--- config.mk ---
export PLATFORM = ihp-sg13g2
export DESIGN_NAME = quantum_scheduler
export DESIGN_NICKNAME = d
export VERILOG_FILES = /design/src/rtl/quantum_scheduler.sv
export SDC_FILE = /design/constraint.sdc
export NUM_CORES = 1
export LEC_CHECK = 0
export BUFFER_PORTS_ARGS = -buffer_cell sg13g2_buf_2
export CAP_MARGIN = 10
export CORE_ASPECT_RATIO = 1.75
export CORE_MARGIN = 30
export CORE_UTILIZATION = 40
export CTS_BUF_LIST = sg13g2_buf_16
export DETAILED_ROUTE_END_ITERATION = 10
export PLACE_DENSITY = 0.71
export SLEW_MARGIN = 20
export SYNTH_ARGS = -nofsm -noshare
export SYNTH_HDL_FRONTEND = slang
export SYNTH_SLANG_ARGS = --single-unit
--- constraint.sdc ---
create_clock -name clock -period 2 [get_ports clock]
set_clock_uncertainty 0.15 [all_clocks]
set_input_delay 0 -clock clock [delete_from_list [all_inputs] [get_ports clock]]
set_output_delay 0 -clock clock [all_outputs]
set_load 0.01 [all_outputs]
--- src/rtl/quantum_scheduler.sv ---
// Preemption and scheduling unit: counts user-mode cycles against per-process quanta, saves PCs,
// tracks blocked/finished slots and picks the next runnable process round-robin.
module quantum_scheduler #(
   parameter int unsigned PC_WIDTH        = 32,
   parameter int unsigned Q_WIDTH         = 16,
   parameter int unsigned NUM_PROCS       = 4,
   parameter int unsigned ID_WIDTH        = 2,
   parameter int unsigned DEFAULT_QUANTUM = 5,
   parameter int unsigned OS_PC_LIMIT     = 300
) (
   input  logic                clock,
   input  logic                reset,
   input  logic [PC_WIDTH-1:0] pc,
   input  logic [ID_WIDTH-1:0] processoAtual,
   input  logic                InstrucaoIO,
   input  logic                fimProcesso,
   input  logic                io_done,
   input  logic [ID_WIDTH-1:0] io_done_proc,
   input  logic                cfg_we,
   input  logic [ID_WIDTH-1:0] cfg_proc,
   input  logic [Q_WIDTH-1:0]  cfg_quantum,
   input  logic                cfg_revive,
   input  logic [ID_WIDTH-1:0] rd_proc,
   output logic [PC_WIDTH-1:0] rd_pc,
   output logic                troca_contexto,
   output logic                intrucaoIOContexto,
   output logic [PC_WIDTH-1:0] pc_processo_trocado,
   output logic [ID_WIDTH-1:0] proc_trocado,
   output logic [ID_WIDTH-1:0] proximo_processo,
   output logic                proximo_valido
);

   localparam int Procs = int'(NUM_PROCS);
   localparam logic [PC_WIDTH-1:0] OsLimit    = PC_WIDTH'(OS_PC_LIMIT);
   localparam logic [Q_WIDTH-1:0]  DefQuantum = Q_WIDTH'(DEFAULT_QUANTUM);

   typedef enum logic [1:0] {StOs, StRun, StSwitch} state_e;

   state_e               state_q, state_d;
   logic [Q_WIDTH-1:0]   counter_q, counter_d;
   logic [Q_WIDTH-1:0]   quantum_q [NUM_PROCS];
   logic [Q_WIDTH-1:0]   quantum_d [NUM_PROCS];
   logic [PC_WIDTH-1:0]  saved_pc_q [NUM_PROCS];
   logic [PC_WIDTH-1:0]  saved_pc_d [NUM_PROCS];
   logic [NUM_PROCS-1:0] blocked_q, blocked_d, finished_q, finished_d;

   logic                 troca_q, troca_d;
   logic                 io_ctx_q, io_ctx_d;
   logic [PC_WIDTH-1:0]  pc_trocado_q, pc_trocado_d;
   logic [ID_WIDTH-1:0]  proc_trocado_q, proc_trocado_d;
   logic [ID_WIDTH-1:0]  proximo_q, proximo_d;
   logic                 valido_q, valido_d;

   logic                 in_run;
   logic                 take_event;
   logic [PC_WIDTH-1:0]  pc_next;
   logic [ID_WIDTH-1:0]  cand;
   logic [ID_WIDTH-1:0]  pick_id;
   logic                 pick_valid;

   assign in_run  = (state_q != StSwitch) && (pc > OsLimit);
   assign pc_next = pc + 1'b1;

   always_comb begin
      state_d        = state_q;
      counter_d      = counter_q;
      quantum_d      = quantum_q;
      saved_pc_d     = saved_pc_q;
      blocked_d      = blocked_q;
      finished_d     = finished_q;
      troca_d        = 1'b0;
      io_ctx_d       = 1'b0;
      pc_trocado_d   = pc_trocado_q;
      proc_trocado_d = proc_trocado_q;
      proximo_d      = proximo_q;
      valido_d       = valido_q;
      take_event     = 1'b0;
      cand           = '0;
      pick_id        = '0;
      pick_valid     = 1'b0;

      // Wake and config first so a same-edge I/O block still wins.
      if (io_done) blocked_d[io_done_proc] = 1'b0;
      if (cfg_we) begin
         quantum_d[cfg_proc] = cfg_quantum;
         if (cfg_revive) begin
            blocked_d[cfg_proc]  = 1'b0;
            finished_d[cfg_proc] = 1'b0;
         end
      end

      if (in_run) begin
         if (fimProcesso) begin
            finished_d[processoAtual] = 1'b1;
            counter_d      = '0;
            troca_d        = 1'b1;
            proc_trocado_d = processoAtual;
            take_event     = 1'b1;
         end else if (counter_q >= quantum_q[processoAtual]) begin
            saved_pc_d[processoAtual] = pc_next;
            pc_trocado_d   = pc_next;
            counter_d      = '0;
            troca_d        = 1'b1;
            proc_trocado_d = processoAtual;
            take_event     = 1'b1;
         end else if (InstrucaoIO) begin
            saved_pc_d[processoAtual] = pc_next;
            blocked_d[processoAtual]  = 1'b1;
            pc_trocado_d   = pc_next;
            counter_d      = '0;
            io_ctx_d       = 1'b1;
            proc_trocado_d = processoAtual;
            take_event     = 1'b1;
         end else if (counter_q != '1) begin
            counter_d = counter_q + 1'b1;
         end
      end

      // Scan from the farthest offset down so the nearest runnable id wins.
      for (int k = Procs; k > 0; k--) begin
         cand = processoAtual + ID_WIDTH'(k);
         if (!blocked_d[cand] && !finished_d[cand]) begin
            pick_id    = cand;
            pick_valid = 1'b1;
         end
      end

      if (take_event) begin
         proximo_d = pick_id;
         valido_d  = pick_valid;
         state_d   = StSwitch;
      end else begin
         state_d = (pc > OsLimit) ? StRun : StOs;
      end
   end

   always_ff @(negedge clock or negedge reset) begin
      if (!reset) begin
         state_q        <= StOs;
         counter_q      <= '0;
         blocked_q      <= '0;
         finished_q     <= '0;
         for (int i = 0; i < Procs; i++) begin
            quantum_q[i]  <= DefQuantum;
            saved_pc_q[i] <= '0;
         end
         troca_q        <= 1'b0;
         io_ctx_q       <= 1'b0;
         pc_trocado_q   <= '0;
         proc_trocado_q <= '0;
         proximo_q      <= '0;
         valido_q       <= 1'b0;
      end else begin
         state_q        <= state_d;
         counter_q      <= counter_d;
         blocked_q      <= blocked_d;
         finished_q     <= finished_d;
         quantum_q      <= quantum_d;
         saved_pc_q     <= saved_pc_d;
         troca_q        <= troca_d;
         io_ctx_q       <= io_ctx_d;
         pc_trocado_q   <= pc_trocado_d;
         proc_trocado_q <= proc_trocado_d;
         proximo_q      <= proximo_d;
         valido_q       <= valido_d;
      end
   end

   assign rd_pc               = saved_pc_q[rd_proc];
   assign troca_contexto      = troca_q;
   assign intrucaoIOContexto  = io_ctx_q;
   assign pc_processo_trocado = pc_trocado_q;
   assign proc_trocado        = proc_trocado_q;
   assign proximo_processo    = proximo_q;
   assign proximo_valido      = valido_q;

endmodule

==> impl_metrics.yaml, run 1 <==
clock_tree:
  clock_sinks: 257
  clock_latency_ns: 0.31
  numCtsBuffers: 42
  clockBufferDepth: 3
  cts_tree: "built"
  cts-root-buf: "buf_16"
  htree_levels: 3
  clkSlewWorstSetupHoldPaths_ns: 0.02
final_layout:
  drive_above_1_share_pct: 23.7
  regArea_sq_um: 12700
  fillers: 2715
  num_antenna_cells: 0
  synthToLayoutAreaGrowth_pct: 40.8
  multi_input_area_sq_um: 9050
  final_area_sq_um: 31200
  nets: 1678
synth:
  ys_ff_latch: 257
  netlist_instances: 914
  yosys-top-cells-count: "dfrbpq_1, mux2_1, mux4_1, nand2_1, buf_1"
  ys_types: 31
  yosysMostFrequentCell: "dfrbpq_1"
  synth_top_area_share_pct: 56.8
  syn_nets: 977
  yosys.area.top_type: "dfrbpq_1"
  postSynth.topFlopCell: "dfrbpq_1"
  yosysSeqAreaShare_pct: 56.8
  avgSynthCellArea_sq_um: 24.2
  synthesis.area_sq_um: 22100
  synthTopCellsByArea: "dfrbpq_1, mux2_1, mux4_1, xnor2_1, nand2_1"
  yosys_warnings: 1
grt:
  antenna_found_initial: 0
  grtUsageTotal_pct: 7.43
  grt_max_degree: 9
  first_global_vias: 10000
  overflow: 0
  grt_pass1_wl_um: 75400
power:
  ir_drop_mv: 6.02
  p_per_area_nw_per_um2: 591
  leakagePower_nw: 1790
  finalPower_w: 0.0184
placement:
  dpl.hpwl_um: 36500
  place_ws_ns: -1.14
  gp_congestion: 0.539
  portBuffers: 133
  placed_area_sq_um: 26000
critical_path:
  cp_max_fo: 8
  crit_path_start: "processoAtual[0]"
  arrival_ns: 1.71
  r2r_start: "quantum_q[14]$_DFFE_NN0P_"
  startpoint_type: "input pin"
  required_ns: 1.03
  endpoint_kind: "flop"
  path_class: "input pin to flop"
run_status:
  outcome: "finished with violations"
  violations: "negative setup slack"
drt:
  ant_nets: 0
  wl_metal2_um: 29400
  wl_metal4_um: 897
  dr_wl_metal3_um: 20800
  vias: 9461
  wirelength_um: 51100
  drtIter0Drc: 531
  dr.pass1.iters: 5
  drc: 0
  vias_per_cell: 5.83
  wl_per_cell_um: 31.5
sta:
  maxSlewViolCount: 0
  hold_violations: 0
  rsz0062_at_grt: "true"
  tightest_slew_ns: 0.375
  relSlewSlack_pct: 85.1
  setup_viol: 193
  drv_fanout: 0
  timing.final.ws_setup_ns: -0.684
die:
  rows: 82
  coreArea_sq_um: 55000
  die_area_sq_um: 88300
  io_pins: 134
  fp.dieH_um: 371
  die_w_um: 238
  tap-cell-count: 0
  start_util_pct: 40.2
min_path:
  hold_path.class: "flop to flop"
  min-delay-start: "finished_q[3]$_DFF_NN0_"
flow_run:
  timing.max_cap.violations: 0
cell usage in the layout, fill, tap and decap left out, types with 2 or more instances in the layout:
master    synthesis  final
buf_1            40    199
nor4_2            0      5
nor2_1           30     14
nand4_1           8      8
dfrbpq_2          0     33
buf_4             3     23
nor4_1            7      2
dfrbpq_1        257    224
and3_1            6      6
mux4_1           48     48
and4_1            6      6
nand2_2           0      3
nand3_1          19     19
a22oi_1          10     10
a221oi_1          3      3
o21ai_1          29     29
and2_1           13     12
mux2_1          225    225
buf_8             1     49
a21o_1            8      8
nand2b_1         25     25
or2_1             6      6
nor3_1            8      4
inv_1            27    283
xor2_1           19     19
buf_16            0     77
nor2b_1          12     11
nor2_2            3     19
xnor2_1          29     29
nand2_1          41     38
buf_2            18    165
nor3_2            1      5
a21oi_1          10      9
power by group:
part	internal, W	switching (W)
clock network	0.00404	0.00249
logic	0.00162	0.00107
registers	0.00870	0.000504
cell families (layout without fill, tap and decap cells):
group                     Yosys count  after routing  share of synthesized area, %
muxes                             273            273                          26.7
DFF                               257            257                          56.8
AOI/OAI and AO/OA                  60             60                          2.74
and+or+nand+nor                   187            187                          7.56
buffers and inverters              89            797                          3.01
xor gates and xnor gates           48             48                          3.15
state kept, by name, summed over array words and instances (netlist names), 2 cells and up:
signal and flops:
pc_processo_trocado 32, proximo_processo 2, saved_pc_q 128, blocked_q 4, quantum_q 64, proc_trocado 2, finished_q 4, state_q 2
counter_q 16
layout make-up:
class                           count  area share [%]
Sequential cell                   257            40.6
Multi-Input combinational cell    568            29.0
Timing Repair Buffer              463            18.1
Clock buffer                       50            7.28
Clock inverter                    258            4.50
Inverter                           26           0.460
worst paths after layout:
path                            cells after the start  slack, ns                          end
worst max-delay path                               14      -0.68  saved_pc_q[118]$_DFFE_NN0P_
worst min-delay path                                2       0.14      finished_q[3]$_DFF_NN0_
worst max register to register                     12      -0.07  saved_pc_q[118]$_DFFE_NN0P_
worst min register to register                      2       0.14      finished_q[3]$_DFF_NN0_
max in group asynchronous                           5       0.25  saved_pc_q[109]$_DFFE_NN0P_
min in group asynchronous                           2       0.91         state_q[0]$_DFF_NN0_
layer usage:
metal / part of all wire, % / GRT usage (%) / vias up
Metal1: - / - / 4954
Metal2: 58 / 19.8 / 4352
Metal3: 41 / 10.8 / 155
Metal4: 1.8 / 0.0884 / 0
Metal5: 0 / 0 / -
what timing repair did:
action                                  4_1_cts  5_1_grt
hold buffers                                  0        0
cloned                                        0        0
pin swaps                                    12       14
gates resized for setup                      64       59
setup buffers                                17       30
endpoints found under the setup margin      202      217
per-stage QoR:
stage	setup TNS (ns)	util (%)	hold slack (ns)	cells
after floorplan	-152.70	-	0.0534	914
after global placement	-202.41	47.3	0.121	1268
after detailed placement	-206.01	47.3	0.130	1269
after CTS	-117.25	55.6	0.135	1593
after global routing	-130.44	56.6	0.154	1622
final	-122.73	56.6	0.139	1622
worst max-delay path: stages:
cell and delay [ns]:
buf_16 0.06, buf_16 0.08, buf_2 0.08, mux4_1 0.26, a22oi_1 0.10, or2_1 0.13, nand4_1 0.13, o21ai_1 0.19
o21ai_1 0.12, buf_8 0.10, nand2b_1 0.11, buf_8 0.12, buf_8 0.10, mux2_1 0.13
No activity file was read; power rests on OpenSTA's default activity.
==> run 2, diff against run 1 <==
==> constraint.sdc (replaced) <==
create_clock -name clock -period 2 [get_ports clock]
set_clock_uncertainty 0.15 [all_clocks]
set_input_delay 0 -clock clock [delete_from_list [all_inputs] [get_ports clock]]
set_output_delay 0 -clock clock [all_outputs]
set_load 0.05 [all_outputs]
==> impl_metrics.yaml, run 2 (synthesized netlist as in run 1, its figures left out) <==
run_status:
  outcome: "finished with violations"
  violations: "negative setup slack"
die:
  die_w_um: 238
  rows: 82
  die_area_sq_um: 88300
  start_util_pct: 40.2
  tap-cell-count: 0
  fp.dieH_um: 371
  io_pins: 134
  coreArea_sq_um: 55000
drt:
  top_layer_used: "Metal4"
  vias: 9295
  wirelength_um: 49100
  drtIter0Drc: 534
  drc: 0
  ant_nets: 0
  dr.pass1.iters: 5
  wl_metal2_um: 27500
  dr_wl_metal3_um: 20500
  wl_metal4_um: 1060
  wl_per_cell_um: 30.4
  vias_per_cell: 5.76
sta:
  hold_violations: 0
  maxSlewViolCount: 0
  rsz0062_at_grt: "true"
  relSlewSlack_pct: 87.3
  timing.final.ws_setup_ns: -0.696
  holdWs_ns: 0.138
  drv_fanout: 0
  tightest_slew_ns: 0.319
  setup_viol: 194
final_layout:
  final_common_cell: "inv_1"
  synthToLayoutAreaGrowth_pct: 41.3
  layout_common_cells: "inv_1, mux2_1, dfrbpq_1"
  largest_register_ffs: 128
  utilization_pct: 56.9
  regMostFlops: "saved_pc_q"
  drive_above_1_share_pct: 24.9
  nets: 1669
  num_antenna_cells: 0
placement:
  portBuffers: 133
  dpl.hpwl_um: 35600
  gp_congestion: 0.544
  place_ws_ns: -1.12
clock_tree:
  clkSlewWorstSetupHoldPaths_ns: 0.02
  numCtsBuffers: 42
  clockBufferDepth: 3
  cts_hold_buf: 0
  htree_levels: 3
  clock_latency_ns: 0.31
  cts_tree: "built"
  clock_sinks: 257
  cts-root-buf: "buf_16"
grt:
  overflow: 0
  grtUsageTotal_pct: 7.18
  antenna_found_initial: 0
  grt_max_degree: 9
  first_global_vias: 9798
  grt_pass1_wl_um: 73300
flow_run:
  timing.max_cap.violations: 0
power:
  power.share.switching_pct: 24.1
  pwr-share-seq_pct: 47.8
  pwr-share-clk_pct: 33.7
  leakagePower_nw: 1790
  ir_drop_mv: 21.1
  p_per_area_nw_per_um2: 617
  p_sw_w: 0.00466
  combPwrFrac_pct: 18.6
  p_int_w: 0.0146
critical_path:
  crit_buf_inv: 5
  crit_chain: "buf_16 -> buf_16 -> mux4_1 -> xor2_1 -> nor3_2 -> and4_1 -> nand4_1 -> o21ai_1 -> o21ai_1 -> buf_4 -> nand2b_2 -> buf_8 -> buf_16 -> mux2_1"
  endpoint_kind: "flop"
  cp_slowest_cell: "mux4_1"
  r2r_cells: 12
  cp.depth: 14
  cpMostUsedCell: "buf_16"
  cp_max_fo: 8
  startpoint_type: "input pin"
  arrival_ns: 1.72
  path_class: "input pin to flop"
  required_ns: 1.03
  cpPeakStageDelay_ns: 0.23
  cp_top_family: "simple AND/OR/NAND/NOR gates"
min_path:
  hold_depth: 2
  hold_path.class: "flop to flop"
-- run 2: changes by cell type in the layout (fill, tap and decap cells not counted), moves of 7 or more --
cell      before  now
dfrbpq_2      33   45
dfrbpq_1     224  212
buf_1        199  184
buf_16        77   70
buf_8         49   78
buf_2        165  150
-- run 2: final cells by class --
type,instances,area (sq um)
Clock buffer,50,2270
Clock inverter,258,1400
Fill cell,2703,23700
Inverter,26,147
Multi-Input combinational cell,568,9050
Sequential cell,257,12700
Timing Repair Buffer,454,5760
-- run 2: what timing repair did --
item | in CTS | in global routing
pin swaps | 11 | 6
setup buffers | 17 | 30
hold endpoints to repair | 0 | 0
resized for setup | 45 | 137
setup endpoints to repair | 212 | 225
-- run 2: worst paths after layout --
| path | to | slack [ns] | start |
|---|---|---|---|
| max | saved_pc_q[106]$_DFFE_NN0P_ | -0.70 | processoAtual[0] |
| min | quantum_q[48]$_DFFE_NN1P_ | 0.14 | quantum_q[48]$_DFFE_NN1P_ |
| max reg2reg | saved_pc_q[106]$_DFFE_NN0P_ | -0.04 | quantum_q[14]$_DFFE_NN0P_ |
| min reg2reg | quantum_q[48]$_DFFE_NN1P_ | 0.14 | quantum_q[48]$_DFFE_NN1P_ |
| max in group asynchronous | saved_pc_q[92]$_DFFE_NN0P_ | 0.34 | reset |
| min in group asynchronous | saved_pc_q[64]$_DFFE_NN0P_ | 0.87 | reset |
-- run 2: stage by stage --
| step | std cells | TNS, ns | area, sq um | power, W |
|---|---|---|---|---|
| final | 1613 | -120.23 | 31300 | 0.0193 |
| after global routing | 1613 | -140.99 | 31300 | 0.0201 |
| after CTS | 1586 | -120.16 | 30400 | 0.0188 |
| after detailed placement | 1262 | -199.29 | 26000 | 0.0129 |
| after global placement | 1260 | -195.41 | 26000 | 0.0128 |
| after floorplan | 914 | -152.91 | 22800 | 0.0117 |
-- run 2: power by group through the flow --
stage	combinational, W	sequential (W)	clock [W]
finish	0.00359	0.00922	0.00649
global route	0.00383	0.00932	0.00698
CTS	0.00319	0.00918	0.00647
detailed placement	0.00309	0.00921	0.000550
global placement	0.00305	0.00918	0.000550
floorplan	0.00182	0.00936	0.000550
-- run 2: per-layer routing --
layer	vias to the layer above	GRT usage, %
Metal5	-	0
Metal4	0	0.0737
Metal3	142	10.9
Metal2	4227	18.6
Metal1	4926	-
-- run 2: worst register-to-register path, stage delays in order (launching register included) --
cell and delay, ns:
dfrbpq_1 0.19, mux4_1 0.21, xor2_1 0.12, nor3_2 0.10, and4_1 0.19, nand4_1 0.13
o21ai_1 0.15, o21ai_1 0.10, buf_4 0.10, nand2b_2 0.14, buf_8 0.13, buf_16 0.09
mux2_1 0.13
==> run 3, diff against run 2 <==
--- a/config.mk
+++ b/config.mk
@@ -5,8 +5,8 @@
 export SDC_FILE = /design/constraint.sdc
 export NUM_CORES = 1
 export LEC_CHECK = 0
-export BUFFER_PORTS_ARGS = -buffer_cell sg13g2_buf_2
-export CAP_MARGIN = 10
+export BUFFER_PORTS_ARGS = -buffer_cell sg13g2_buf_4
+export CAP_MARGIN = 0
 export CORE_ASPECT_RATIO = 1.75
 export CORE_MARGIN = 30
 export CORE_UTILIZATION = 40
==> impl_metrics.yaml, run 3 (synthesized netlist as in run 1, its figures left out) <==
critical_path:
  startpoint_type: "input pin"
  arrival_ns: 1.70
  cp_max_fo: 7
  endpoint_kind: "flop"
  path_class: "input pin to flop"
  crit_chain: "buf_16 -> mux4_1 -> xor2_1 -> nor3_2 -> and4_1 -> nand4_1 -> o21ai_1 -> o21ai_1 -> buf_4 -> nand2b_2 -> buf_8 -> buf_16 -> mux2_1"
  endpoint: "saved_pc_q[101]$_DFFE_NN0P_"
  r2r_slack_ns: -0.08
  rr_endpoint: "saved_pc_q[101]$_DFFE_NN0P_"
  crit_path_start: "processoAtual[0]"
  cp_slowest_cell: "mux4_1"
  required_ns: 1.02
  r2r_cells: 12
  r2r_start: "quantum_q[14]$_DFFE_NN0P_"
  cpPeakStageDelay_ns: 0.23
sta:
  timing.final.ws_setup_ns: -0.676
  tightest_slew_ns: 0.444
  hold_violations: 0
  drv_fanout: 0
  setup_viol: 196
  rsz0062_at_grt: "true"
  maxSlewViolCount: 0
  relSlewSlack_pct: 82.3
grt:
  grt_max_degree: 9
  antenna_found_initial: 0
  grtUsageTotal_pct: 7.20
  top_usage_layer: "Metal2"
  overflow: 0
  first_global_vias: 9879
  use_metal3_pct: 10.8
  grt_pass1_wl_um: 73700
  grt_util_metal2_pct: 18.8
  use_metal4_pct: 0.0442
power:
  ir_drop_mv: 8.74
  combPwrFrac_pct: 19.5
  leakagePower_nw: 1750
  pwr-share-clk_pct: 33.3
  p_int_w: 0.0148
  pwr-share-seq_pct: 47.2
  p_sw_w: 0.00468
  power.share.switching_pct: 24.0
  p_per_area_nw_per_um2: 603
run_status:
  violations: "negative setup slack"
  outcome: "finished with violations"
final_layout:
  fillers: 2642
  nets: 1691
  regMostFlops: "saved_pc_q"
  final_area_sq_um: 32300
  drive_above_1_share_pct: 24.6
  num_antenna_cells: 0
  layout_common_cells: "inv_1, mux2_1, dfrbpq_1"
  synthToLayoutAreaGrowth_pct: 46.0
  regArea_sq_um: 12700
  utilization_pct: 58.8
  final_cells: 1635
  final_common_cell: "inv_1"
  largest_register_ffs: 128
  multi_input_area_sq_um: 9080
die:
  fp.dieH_um: 371
  rows: 82
  die_area_sq_um: 88300
  coreArea_sq_um: 55000
  die_w_um: 238
  start_util_pct: 40.2
  tap-cell-count: 0
  io_pins: 134
drt:
  dr.pass1.iters: 4
  wirelength_um: 49300
  drtIter0Drc: 397
  vias_per_cell: 5.71
  vias: 9329
  wl_per_cell_um: 30.1
  ant_nets: 0
  drc: 0
flow_run:
  timing.max_cap.violations: 0
clock_tree:
  clockBufferDepth: 3
  clock_latency_ns: 0.31
  cts-root-buf: "buf_16"
  clkSlewWorstSetupHoldPaths_ns: 0.03
  htree_levels: 3
  cts_tree: "built"
  numCtsBuffers: 42
  cts_hold_buf: 0
  clock_sinks: 257
placement:
  place_ws_ns: -1.13
  dpl.cell_count: 1261
  placed_area_sq_um: 26800
  gp_congestion: 0.540
  dpl.hpwl_um: 36200
  portBuffers: 133
min_path:
  hold_path.class: "flop to flop"
==> run 3: changes by cell type in the layout (fill, tap and decap cells not counted), moves of 3 or more <==
cell,before,now
buf_1,184,198
buf_16,70,81
buf_2,150,57
buf_4,22,115
buf_8,78,75
dfrbpq_1,212,222
dfrbpq_2,45,35
==> run 3: how the worst min path moves through the flow <==
stage,from,end,cells past startpoint
after detailed placement,quantum_q[48]$_DFFE_NN1P_,quantum_q[48]$_DFFE_NN1P_,2
final,quantum_q[48]$_DFFE_NN1P_,quantum_q[48]$_DFFE_NN1P_,2
after floorplan,quantum_q[32]$_DFFE_NN1P_,quantum_q[32]$_DFFE_NN1P_,2
after global routing,quantum_q[48]$_DFFE_NN1P_,quantum_q[48]$_DFFE_NN1P_,2
after global placement,quantum_q[32]$_DFFE_NN1P_,quantum_q[32]$_DFFE_NN1P_,2
after CTS,quantum_q[48]$_DFFE_NN1P_,quantum_q[48]$_DFFE_NN1P_,2
==> run 3: metal layers <==
metal   wire length, um  share of wire (%)  vias to the layer above
Metal5                0                  0                        -
Metal4              922                1.9                        0
Metal2            27700                 56                     4219
Metal1                -                  -                     4962
Metal3            20600                 42                      148
==> run 3: critical path, delay by kind of cell <==
family,cells,cell delay (ns)
XOR/XNOR,1,0.11
buffers and inverters,4,0.37
AO/OA/AOI/OAI,2,0.25
AND/OR/NAND/NOR,4,0.59
multiplexers,2,0.36
==> run 3: cell type report <==
class                      instances  share of cell area, %
multi-input combinational        568                   28.1
sequential                       257                   39.1
timing repair buffer             476                   21.0
clock buffer                      50                   7.01
clock inverter                   258                   4.34
inverter                          26                  0.443
==> run 3: repair_timing <==
action / 4_1_cts / 5_1_grt
pin swaps: 26 / 17
gates cloned: 0 / 0
gates resized for setup: 89 / 75
endpoints found under the setup margin: 203 / 220
setup buffers: 32 / 38
==> run 3: power by group through the flow <==
stage	Combinational, W	Clock (W)	Sequential [W]
finish	0.00380	0.00649	0.00921
global placement	0.00329	0.000550	0.00920
detailed placement	0.00334	0.000550	0.00923
floorplan	0.00182	0.000550	0.00936
global route	0.00404	0.00695	0.00931
CTS	0.00359	0.00646	0.00919
==> run 3: per-stage QoR <==
step	hold slack, ns	setup TNS [ns]	total power, W
floorplan	0.112	-152.91	0.0117
CTS	0.136	-112.42	0.0192
global placement	0.123	-201.39	0.0130
finish	0.134	-118.17	0.0195
detailed placement	0.128	-201.71	0.0131
global route	0.154	-136.47	0.0203
